### src/rtl/uart_tx.sv
// UART transmitter: 8 data bits LSB first, optional even/odd parity, one stop bit.
// Latency: start bit appears on tx_o the cycle after the accept edge; each bit lasts CLKS_PER_BIT cycles.
// Backpressure: requests are accepted only in IDLE (including the tx_done_o cycle); requests while busy are dropped.
module uart_tx #(
   parameter int unsigned CLKS_PER_BIT = 10,
   parameter bit          PARITY_EN    = 1'b0,
   parameter bit          PARITY_ODD   = 1'b0
) (
   input  logic       clk,
   input  logic       rst,
   input  logic       tx_start_i,
   input  logic [7:0] data_i,
   output logic       tx_o,
   output logic       tx_busy_o,
   output logic       tx_done_o
);

   // The timer only needs to reach CLKS_PER_BIT-1; at one cycle per bit it stays at zero.
   localparam int unsigned TW = (CLKS_PER_BIT > 1) ? $clog2(CLKS_PER_BIT) : 1;
   localparam logic [TW-1:0] BIT_LAST = TW'(CLKS_PER_BIT - 1);

   typedef enum logic [2:0] {
      S_IDLE   = 3'd0,
      S_START  = 3'd1,
      S_DATA   = 3'd2,
      S_PARITY = 3'd3,
      S_STOP   = 3'd4
   } state_t;

   state_t        state_q, state_d;
   logic [TW-1:0] timer_q, timer_d;
   logic [2:0]    idx_q,   idx_d;
   logic [7:0]    shift_q, shift_d;
   logic          par_q,   par_d;
   logic          tx_q,    tx_d;
   logic          busy_q,  busy_d;
   logic          done_q,  done_d;

   logic          bit_end;

   // Last cycle of the current bit slot.
   assign bit_end = (timer_q == BIT_LAST);

   // Next-state and registered-output logic; tx_d is only changed at bit boundaries.
   always_comb begin
      state_d = state_q;
      timer_d = timer_q;
      idx_d   = idx_q;
      shift_d = shift_q;
      par_d   = par_q;
      tx_d    = tx_q;
      busy_d  = busy_q;
      done_d  = 1'b0;

      unique case (state_q)
         S_IDLE: begin
            tx_d    = 1'b1;
            busy_d  = 1'b0;
            timer_d = '0;
            idx_d   = '0;
            if (tx_start_i) begin
               // Byte and its parity are captured once; data_i is ignored afterwards.
               state_d = S_START;
               shift_d = data_i;
               par_d   = (^data_i) ^ PARITY_ODD;
               tx_d    = 1'b0;
               busy_d  = 1'b1;
            end
         end

         S_START: begin
            if (bit_end) begin
               state_d = S_DATA;
               timer_d = '0;
               idx_d   = '0;
               tx_d    = shift_q[0];
               shift_d = {1'b0, shift_q[7:1]};
            end else begin
               timer_d = timer_q + 1'b1;
            end
         end

         S_DATA: begin
            if (bit_end) begin
               timer_d = '0;
               if (idx_q == 3'd7) begin
                  if (PARITY_EN) begin
                     state_d = S_PARITY;
                     tx_d    = par_q;
                  end else begin
                     state_d = S_STOP;
                     tx_d    = 1'b1;
                  end
               end else begin
                  idx_d   = idx_q + 3'd1;
                  tx_d    = shift_q[0];
                  shift_d = {1'b0, shift_q[7:1]};
               end
            end else begin
               timer_d = timer_q + 1'b1;
            end
         end

         S_PARITY: begin
            if (bit_end) begin
               state_d = S_STOP;
               timer_d = '0;
               tx_d    = 1'b1;
            end else begin
               timer_d = timer_q + 1'b1;
            end
         end

         S_STOP: begin
            if (bit_end) begin
               // First IDLE cycle carries the completion pulse and drops busy.
               state_d = S_IDLE;
               timer_d = '0;
               tx_d    = 1'b1;
               busy_d  = 1'b0;
               done_d  = 1'b1;
            end else begin
               timer_d = timer_q + 1'b1;
            end
         end

         default: begin
            state_d = S_IDLE;
            timer_d = '0;
            idx_d   = '0;
            tx_d    = 1'b1;
            busy_d  = 1'b0;
         end
      endcase
   end

   // State and output registers; reset aborts any frame and wins over a request.
   always_ff @(posedge clk) begin
      if (rst) begin
         state_q <= S_IDLE;
         timer_q <= '0;
         idx_q   <= '0;
         shift_q <= '0;
         par_q   <= 1'b0;
         tx_q    <= 1'b1;
         busy_q  <= 1'b0;
         done_q  <= 1'b0;
      end else begin
         state_q <= state_d;
         timer_q <= timer_d;
         idx_q   <= idx_d;
         shift_q <= shift_d;
         par_q   <= par_d;
         tx_q    <= tx_d;
         busy_q  <= busy_d;
         done_q  <= done_d;
      end
   end

   assign tx_o      = tx_q;
   assign tx_busy_o = busy_q;
   assign tx_done_o = done_q;

endmodule
### config.mk
export PLATFORM = asap7
export DESIGN_NAME = uart_tx
export DESIGN_NICKNAME = d
export VERILOG_FILES = /design/src/rtl/uart_tx.sv
export SDC_FILE = /design/constraint.sdc
export NUM_CORES = 1
export LEC_CHECK = 0
export BUFFER_PORTS_ARGS = -buffer_cell BUFx2_ASAP7_75t_R
export CORE_MARGIN = 3
export CORE_UTILIZATION = 55
export CORNER = TC
export CTS_CLUSTER_DIAMETER = 30
export CTS_CLUSTER_SIZE = 28
export DETAILED_ROUTE_END_ITERATION = 12
export GPL_TIMING_DRIVEN = 0
export PLACE_DENSITY = 0.81
export RECOVER_POWER = 50
export SYNTH_ARGS = -nofsm -noshare
export SYNTH_HDL_FRONTEND = slang
export SYNTH_SLANG_ARGS = --single-unit
export TNS_END_PERCENT = 30
### constraint.sdc
# times in ps, capacitances in fF
create_clock -name clk -period 320 [get_ports clk]
set_input_delay 64 -clock clk [delete_from_list [all_inputs] [get_ports clk]]
set_output_delay 64 -clock clk [all_outputs]
set_load 1 [all_outputs]
==> flow_summary.ini, run 1 <==
[run_status]
status = finished, final reports clean

[clocking]
clk_path_buf_depth = 2
cts_buffers = 3
cts_tree = built
cts_setup_buffers = 0
cts.sinks = 21
clock_latency_ps = 48
cts.reportedPaths.clkPinSlew_ps = 35
cts_resized = 0
cts_hold_buf = 0
cts_max_level = 1
root_buffer = BUFx2

[sta]
skew_ps = 4.861
min_period_over_period = 0.8214
rsz0062_at_grt = false
tightest_slew_ps = 83.37
setup_ws_ps = 57.15
finalHoldViolCount = 0
post-route-min-period_ps = 262.9
setup_viol = 0
setup_tns_ps = 0
drv_slew = 0
slew-limit-headroom = 0.7395
timing.fmax_mhz = 3804

[global_routing]
grt.busiest_layer = M2
gr-usage-m4 = 0.009662
grt_start_max_net_pins = 13
gr-usage-m2 = 0.06944
grt_pass1_vias = 1331
grt_pass1_wl_um = 603
m3_usage = 0.05495
grt_overflow = 0
grt_use_total = 0.03064

[worst_setup_path]
cp_max_fo = 9
crit_type = reg2reg
critical_path_required_ps = 357
ff2ff_path_depth = 5
critPathLaunchType = register
critPathArrivalTime_ps = 300
end_kind = register

[drt]
avgRoutedWirePerCell_um = 1.804
drc = 0
drtIter0Drc = 38
dr.pass1.iters = 2
ant_nets = 0
routed_wl_um = 377
num_vias = 1459
avgViaCountPerCell = 6.981

[layout]
antennaDiodeCount = 0
drive_above_1_share = 0.4132
utilization = 0.6696
final_cell_count_no_fill = 209
areaGrowthSynthToFinish_pct = 12.42
nets = 179

[pwr]
power_leakage_uw = 0.01923
p_per_area_mw_per_mm2 = 14030
irDropWorstVdd_mv = 3.836

[logic_synthesis]
synth_ff_type = DFFHQNx1
synth.distinct_cells = 35
synthArstFlopShare = 0
syn_inst = 150
avgSynthCellArea_sq_um = 0.1362
synth_nets = 161
synth_seq_cells = 21
syn_area_sq_um = 20.43
synth_warnings = 1
synth_seq_area_share = 0.2998

[floorplan]
floorplan.rows = 21
die_y_um = 12.09
io_pins = 14
start_util = 0.5957
fp.coreArea_sq_um = 34.29
die_x_um = 12.09
die_area_sq_um = 146.3

[hold_path]
worstHoldPathType = in2reg
min_path_cells = 2

[placement]
placed_cells = 205
place_hpwl_um = 286.8
gp_congestion = 0.4739
dp_slack_ps = 68.38
port_buffers = 13

[flow_run]
maxCapViolCount = 0
## cell type report
type | instances | area, sq um
Multi-Input combinational cell | 101 | 12.29
Tap cell | 42 | 1.225
Timing Repair Buffer | 13 | 0.9477
Sequential cell | 21 | 6.124
Buffer | 9 | 1.108
Clock buffer | 4 | 0.4228
Inverter | 19 | 0.8456
Fill cell | 198 | 11.33
## synthesized netlist by cell type, types with 2 or more instances
master     n  area share
AO31x2     9        0.10
OA211x2    9       0.051
BUFx2      2      0.0071
AO32x1     3       0.017
AND2x2     8       0.034
BUFx6f     2       0.014
OA21x2     5       0.025
INVx1     18       0.039
AND3x1    13       0.056
NOR2x1     3       0.013
NAND2x1    6       0.026
BUFx3      2      0.0086
AO211x2    2       0.023
DFFHQNx1  21        0.30
AOI221x1   3       0.030
XOR2x2     3       0.024
XNOR2x2    2       0.016
OAI21x1    2       0.011
AOI21x1    3       0.017
OR3x1      5       0.021
AO21x1    15       0.064
## power by group
part | internal [uW] | switching, uW | leakage (uW)
Clock | 22.8 | 24.4 | 0.000512
Sequential | 104 | 9.38 | 0.00469
Combinational | 84.3 | 77.7 | 0.0140
Total | 211 | 111 | 0.0192
## final timing paths
path,start,to,slack (ps)
worst max register to register,state_q[1],shift_q[1],57
worst max-delay path,state_q[1],shift_q[1],57
worst min register to register,timer_q[2],timer_q[2],68
worst min-delay path,rst,shift_q[7],28
## layout by cell type (no fill, tap or decap), types with 2 or more instances in the layout
cell type	instances
AOI221x1	3
XNOR2x2	2
NOR2x1	3
AND2x2	8
BUFx3	2
AO211x2	2
AO32x1	3
NAND2x1	7
DFFHQNx1	21
OAI21x1	2
XOR2x2	3
OR3x1	5
AND3x1	13
BUFx2	18
AO31x2	9
AOI21x1	3
AO21x1	15
BUFx6f	2
OA21x2	5
OA211x2	9
INVx1	18
## registers in the layout, indices dropped and copies added, names as in the netlist
register and count:
tx_o 1, idx_q 3, state_q 3, shift_q 8
tx_done_o 1, tx_busy_o 1, timer_q 4
## worst max-delay path, stage by stage, from the launching register on
cell and delay [ps]:
DFFHQNx1 77, NAND2x1 55, OA21x2 37, BUFx4f 29, AO31x2 26, OA211x2 27
## routing by layer
layer | routed length [um] | vias to the layer above
M7 | 0 | -
M6 | 0 | 0
M5 | 24 | 0
M4 | 27 | 12
M3 | 176 | 70
M2 | 149 | 808
M1 | - | 569
## stage by stage
step	hold slack (ps)	power [uW]	instance area, sq um
floorplan	58.71	261.4	20.43
global placement	68.27	277.3	22.60
detailed placement	69.74	279.2	22.60
CTS	27.68	324.2	23.02
global route	25.46	333.2	22.96
finish	28.34	322.2	22.96
## logic make-up after synthesis
family                 synth area share
flip-flops                       0.2998
buffers and inverters           0.09565
XOR/XNOR                        0.03926
AO/OA/AOI/OAI                    0.3647
AND/OR/NAND/NOR                  0.2006
Note: power is estimated with default switching activity, not from simulation.
==> run 2: changes to the inputs <==
--- a/config.mk
+++ b/config.mk
@@ -7,13 +7,13 @@
 export LEC_CHECK = 0
 export BUFFER_PORTS_ARGS = -buffer_cell BUFx2_ASAP7_75t_R
 export CORE_MARGIN = 3
-export CORE_UTILIZATION = 55
+export CORE_UTILIZATION = 53
 export CORNER = TC
 export CTS_CLUSTER_DIAMETER = 30
 export CTS_CLUSTER_SIZE = 28
 export DETAILED_ROUTE_END_ITERATION = 12
 export GPL_TIMING_DRIVEN = 0
-export PLACE_DENSITY = 0.81
+export PLACE_DENSITY = 0.82
 export RECOVER_POWER = 50
 export SYNTH_ARGS = -nofsm -noshare
 export SYNTH_HDL_FRONTEND = slang
==> constraint.sdc (replaced) <==
# times in ps, capacitances in fF
create_clock -name clk -period 225 [get_ports clk]
set_input_delay 45 -clock clk [delete_from_list [all_inputs] [get_ports clk]]
set_output_delay 45 -clock clk [all_outputs]
set_load 1 [all_outputs]
==> flow_summary.ini, run 2 (synthesis results as in run 1) <==
[run_status]
status = complete, but fails checks
violations = negative setup slack

[clocking]
cts_tree = built
cts_max_level = 1
cts.sinks = 21
cts_hold_buf = 0
cts_buffers = 3
cts.reportedPaths.clkPinSlew_ps = 40
root_buffer = BUFx2
clk_path_buf_depth = 2
clock_latency_ps = 49

[sta]
min_period_over_period = 1.085
finalHoldViolCount = 0
drv_slew = 0
skew_ps = 4.985
finalHoldWorstSlack_ps = 6.205
setup_viol = 7
tightest_slew_ps = 55.56
post-route-min-period_ps = 244.1
setup_ws_ps = -19.10
slew-limit-headroom = 0.8264
timing.fmax_mhz = 4097
rsz0062_at_grt = true

[worst_setup_path]
crit_type = reg2reg
critical_path_required_ps = 262
cp_max_fo = 9
critPathArrivalTime_ps = 281
ff2ff_path_depth = 6
critPathLaunchType = register
rr_endpoint = shift_q[3]
rr_startpoint = state_q[0]
reg2reg_slack_ps = -19
end_kind = register

[drt]
routed_wl_um = 401
dr_wl_m4_um = 26
wl_m3_um = 218
wl_m2_um = 140
ant_nets = 0
drtIter0Drc = 23
avgViaCountPerCell = 6.615
dr.pass1.iters = 2
avgRoutedWirePerCell_um = 1.839
num_vias = 1442
drc = 0

[placement]
gp_congestion = 0.4833
dp_slack_ps = -24.35
placed_cells = 207
port_buffers = 13
place_hpwl_um = 302.7
place_area_sq_um = 22.76

[layout]
regMostFlops = shift_q
nets = 186
areaGrowthSynthToFinish_pct = 17.06
largest_registers = shift_q: 8 flops, timer_q: 4 flops
final_cell_count_no_fill = 218
drive_above_1_share = 0.4598
final_cell_mix = BUFx2, DFFHQNx1, INVx1
largest_reg_flops = 8
antennaDiodeCount = 0
final_cell_area_sq_um = 23.91

[hold_path]
hp-start = rst
min_path_cells = 2
whs_endpoint = shift_q[7]
worstHoldPathType = in2reg

[pwr]
p_per_area_mw_per_mm2 = 19740
power_leakage_uw = 0.02096
irDropWorstVdd_mv = 5.707

[floorplan]
die_y_um = 12.21
fp.coreArea_sq_um = 36.57
floorplan.rows = 22
io_pins = 14
start_util = 0.5586
die_area_sq_um = 149.0
die_x_um = 12.21

[global_routing]
m3_usage = 0.07357
grt.busiest_layer = M3
gr-usage-m4 = 0.01222
grt_pass1_vias = 1400
grt_overflow = 0
gr-usage-m2 = 0.06266
grt_start_max_net_pins = 13
grt_pass1_wl_um = 653
grt_use_total = 0.03284

[flow_run]
maxCapViolCount = 0
-- run 2: cell types whose count changed in the layout (fill, tap and decap cells not counted), sizes merged --
cell	change
BUF	+7
-- run 2: final cells by class --
type,count,area [sq um]
Buffer,9,1.196
Clock buffer,4,0.4228
Fill cell,183,12.66
Inverter,19,0.8456
Multi-Input combinational cell,101,12.41
Sequential cell,21,6.153
Tap cell,44,1.283
Timing Repair Buffer,20,1.604
-- run 2: critical path, cell delays in order, from the launching register on --
cell and delay, ps:
DFFHQNx1 69, BUFx3 24, XNOR2x2 34, AO211x2 27, BUFx12f 22, NAND3x2 22, OA211x2 33
-- run 2: report_power, final --
group	internal (uW)	switching [uW]	leakage, uW
logic	127	115	0.0157
registers	148	12.6	0.00479
clock network	32.4	36.4	0.000512
-- run 2: worst max-delay path by stage --
stage,cells past startpoint,start,end
2_1_floorplan,6,state_q[0],shift_q[0]
3_3_place_gp,6,state_q[0],shift_q[6]
3_5_place_dp,6,state_q[0],shift_q[3]
4_1_cts,6,state_q[0],shift_q[3]
5_1_grt,6,state_q[1],shift_q[3]
6_report,6,state_q[0],shift_q[3]
-- run 2: metrics by stage --
| step | utilization | total power (uW) | setup TNS, ps |
|---|---|---|---|
| 6_report | 0.6539 | 471.9 | -120.8 |
| 5_1_grt | 0.6539 | 484.9 | -171.4 |
| 4_1_cts | 0.6523 | 469.9 | -103.7 |
| 3_5_place_dp | 0.6224 | 399.3 | -180.6 |
| 3_3_place_gp | 0.6224 | 396.2 | -152.5 |
| 2_1_floorplan | - | 374.0 | -82.10 |
-- run 2: layer usage --
metal,up-vias,part of all wire
M4,9,0.065
M3,66,0.54
M6,0,0
M7,-,0
M1,583,-
M5,0,0.037
M2,784,0.35
-- run 2: what timing repair did --
action	in CTS	in global routing
gates resized for setup	1	1
setup buffers	6	0
gates cloned	1	0
pin swaps	4	4
endpoints found under the setup margin	9	11
==> run 3: changes to the inputs <==
--- a/config.mk
+++ b/config.mk
@@ -7,13 +7,14 @@
 export LEC_CHECK = 0
 export BUFFER_PORTS_ARGS = -buffer_cell BUFx2_ASAP7_75t_R
 export CORE_MARGIN = 3
-export CORE_UTILIZATION = 53
+export CORE_UTILIZATION = 37
 export CORNER = TC
 export CTS_CLUSTER_DIAMETER = 30
 export CTS_CLUSTER_SIZE = 28
 export DETAILED_ROUTE_END_ITERATION = 12
 export GPL_TIMING_DRIVEN = 0
-export PLACE_DENSITY = 0.82
+export MAX_ROUTING_LAYER = M5
+export PLACE_DENSITY = 0.63
 export RECOVER_POWER = 50
 export SYNTH_ARGS = -nofsm -noshare
 export SYNTH_HDL_FRONTEND = slang
==> flow_summary.ini, run 3 (synthesis results as in run 1) <==
[run_status]
status = complete, but fails checks
violations = negative setup slack

[pwr]
p_int_uw = 334.0
power_frac_seq = 0.313
p_comb_frac = 0.551
p_sw_uw = 174.1
power_leakage_uw = 0.02317
clkPwrFrac = 0.136
irDropWorstVdd_mv = 4.181
netSwitchingFraction = 0.3427
p_total_uw = 508.2
p_per_area_mw_per_mm2 = 19870

[placement]
place_hpwl_um = 311.3
placed_cells = 215
port_buffers = 13
place_area_sq_um = 22.99
gp_congestion = 0.5949

[clocking]
cts_tree = built
cts.reportedPaths.clkPinSlew_ps = 41
cts_max_level = 1
cts_hold_buf = 0
clock_latency_ps = 50
clk_path_buf_depth = 2
root_buffer = BUFx2
cts.sinks = 21
cts_buffers = 3

[drt]
dr_wl_m4_um = 26
ant_nets = 0
drc = 0
dr.pass1.iters = 4
num_vias = 1503
wl_m2_um = 176
routed_wl_um = 443
drtIter0Drc = 19
avgRoutedWirePerCell_um = 1.846
wl_m3_um = 224
top_layer_used = M5
avgViaCountPerCell = 6.263

[layout]
regMostFlops = shift_q
largest_reg_flops = 8
nets = 200
areaGrowthSynthToFinish_pct = 25.19
final_cell_mix = BUFx2, DFFHQNx1, INVx1, BUFx3, AO21x1
final_cell_area_sq_um = 25.57
final_cell_count_no_fill = 240
drive_above_1_share = 0.5106
utilization = 0.4924
largest_registers = shift_q: 8 flops, timer_q: 4 flops
antennaDiodeCount = 0

[worst_setup_path]
crit_type = reg2reg
critPathLaunchType = register
end_kind = register
critPathArrivalTime_ps = 285
critical_path_required_ps = 262
cp_max_fo = 4

[global_routing]
grt_use_total = 0.03797
grt_start_max_net_pins = 13
grt_overflow = 0
grt_pass1_vias = 1425
grt_pass1_wl_um = 686

[sta]
drv_slew = 0
slew-limit-headroom = 0.8262
tightest_slew_ps = 55.63
timing.fmax_mhz = 4041
finalHoldViolCount = 0
post-route-min-period_ps = 247.4
min_period_over_period = 1.100
rsz0062_at_grt = true
setup_ws_ps = -22.45
skew_ps = 5.241
setup_viol = 11

[floorplan]
die_y_um = 13.43
die_x_um = 13.43
fp.coreArea_sq_um = 51.93
floorplan.rows = 26
io_pins = 14
die_area_sq_um = 180.4
start_util = 0.3933

[flow_run]
maxCapViolCount = 0

[hold_path]
worstHoldPathType = in2reg
## run 3: cell types whose count changed in the layout (fill, tap and decap cells not counted), sizes merged
cell / previous run / this run
BUF: 33 / 47
## run 3: critical path, stage by stage, from the launching register on
cell and delay (ps):
DFFHQNx2 70, BUFx6f 25, XNOR2x2 30, AO211x2 29
BUFx4 32, AO31x2 21, OA211x2 27
## run 3: cell type report
type / instances / area, sq um
fillers: 269 / 26.36
inverters: 19 / 0.8602
repair buffers: 34 / 2.931
flip-flops and latches: 21 / 6.153
clock buffers: 4 / 0.4228
multi-input cells: 101 / 12.47
well taps: 52 / 1.516
plain buffers: 9 / 1.225
## run 3: through the flow
stage               setup WS (ps)  TNS [ps]  hold WS [ps]
floorplan                  -10.88    -82.10         39.71
global placement           -22.28    -165.9         65.52
detailed placement         -24.25    -186.1         65.81
CTS                        -19.79    -137.4         5.997
global route               -26.08    -237.5         3.825
finish                     -22.45    -171.2         7.363
## run 3: layer usage
layer,vias to the layer above,global-route usage
M1,611,-
M2,821,0.06077
M5,0,0.008473
M7,-,-
M3,60,0.05988
M6,0,-
M4,11,0.01164
## run 3: repair_timing
item                                    4_1_cts  5_1_grt
setup buffers                                 8       11
gates cloned                                  1        1
hold endpoints to repair                      0        0
gates resized for setup                       5        3
pin swaps                                     3        6
endpoints found under the setup margin       10       12
## run 3: path summary, 6_finish.rpt
kind,end,slack (ps),cells after the start,startpoint
max,shift_q[0],-22,6,state_q[1]
min,shift_q[7],7,2,rst
max reg2reg,shift_q[0],-22,6,state_q[1]
min reg2reg,timer_q[0],70,1,timer_q[0]
## run 3: power by group through the flow
stage	logic, uW	registers, uW	clock network (uW)
5_1_grt	291	161	73.2
4_1_cts	246	163	69.9
3_3_place_gp	230	168	0
3_5_place_dp	232	168	0
6_report	280	159	69.2
2_1_floorplan	207	167	0
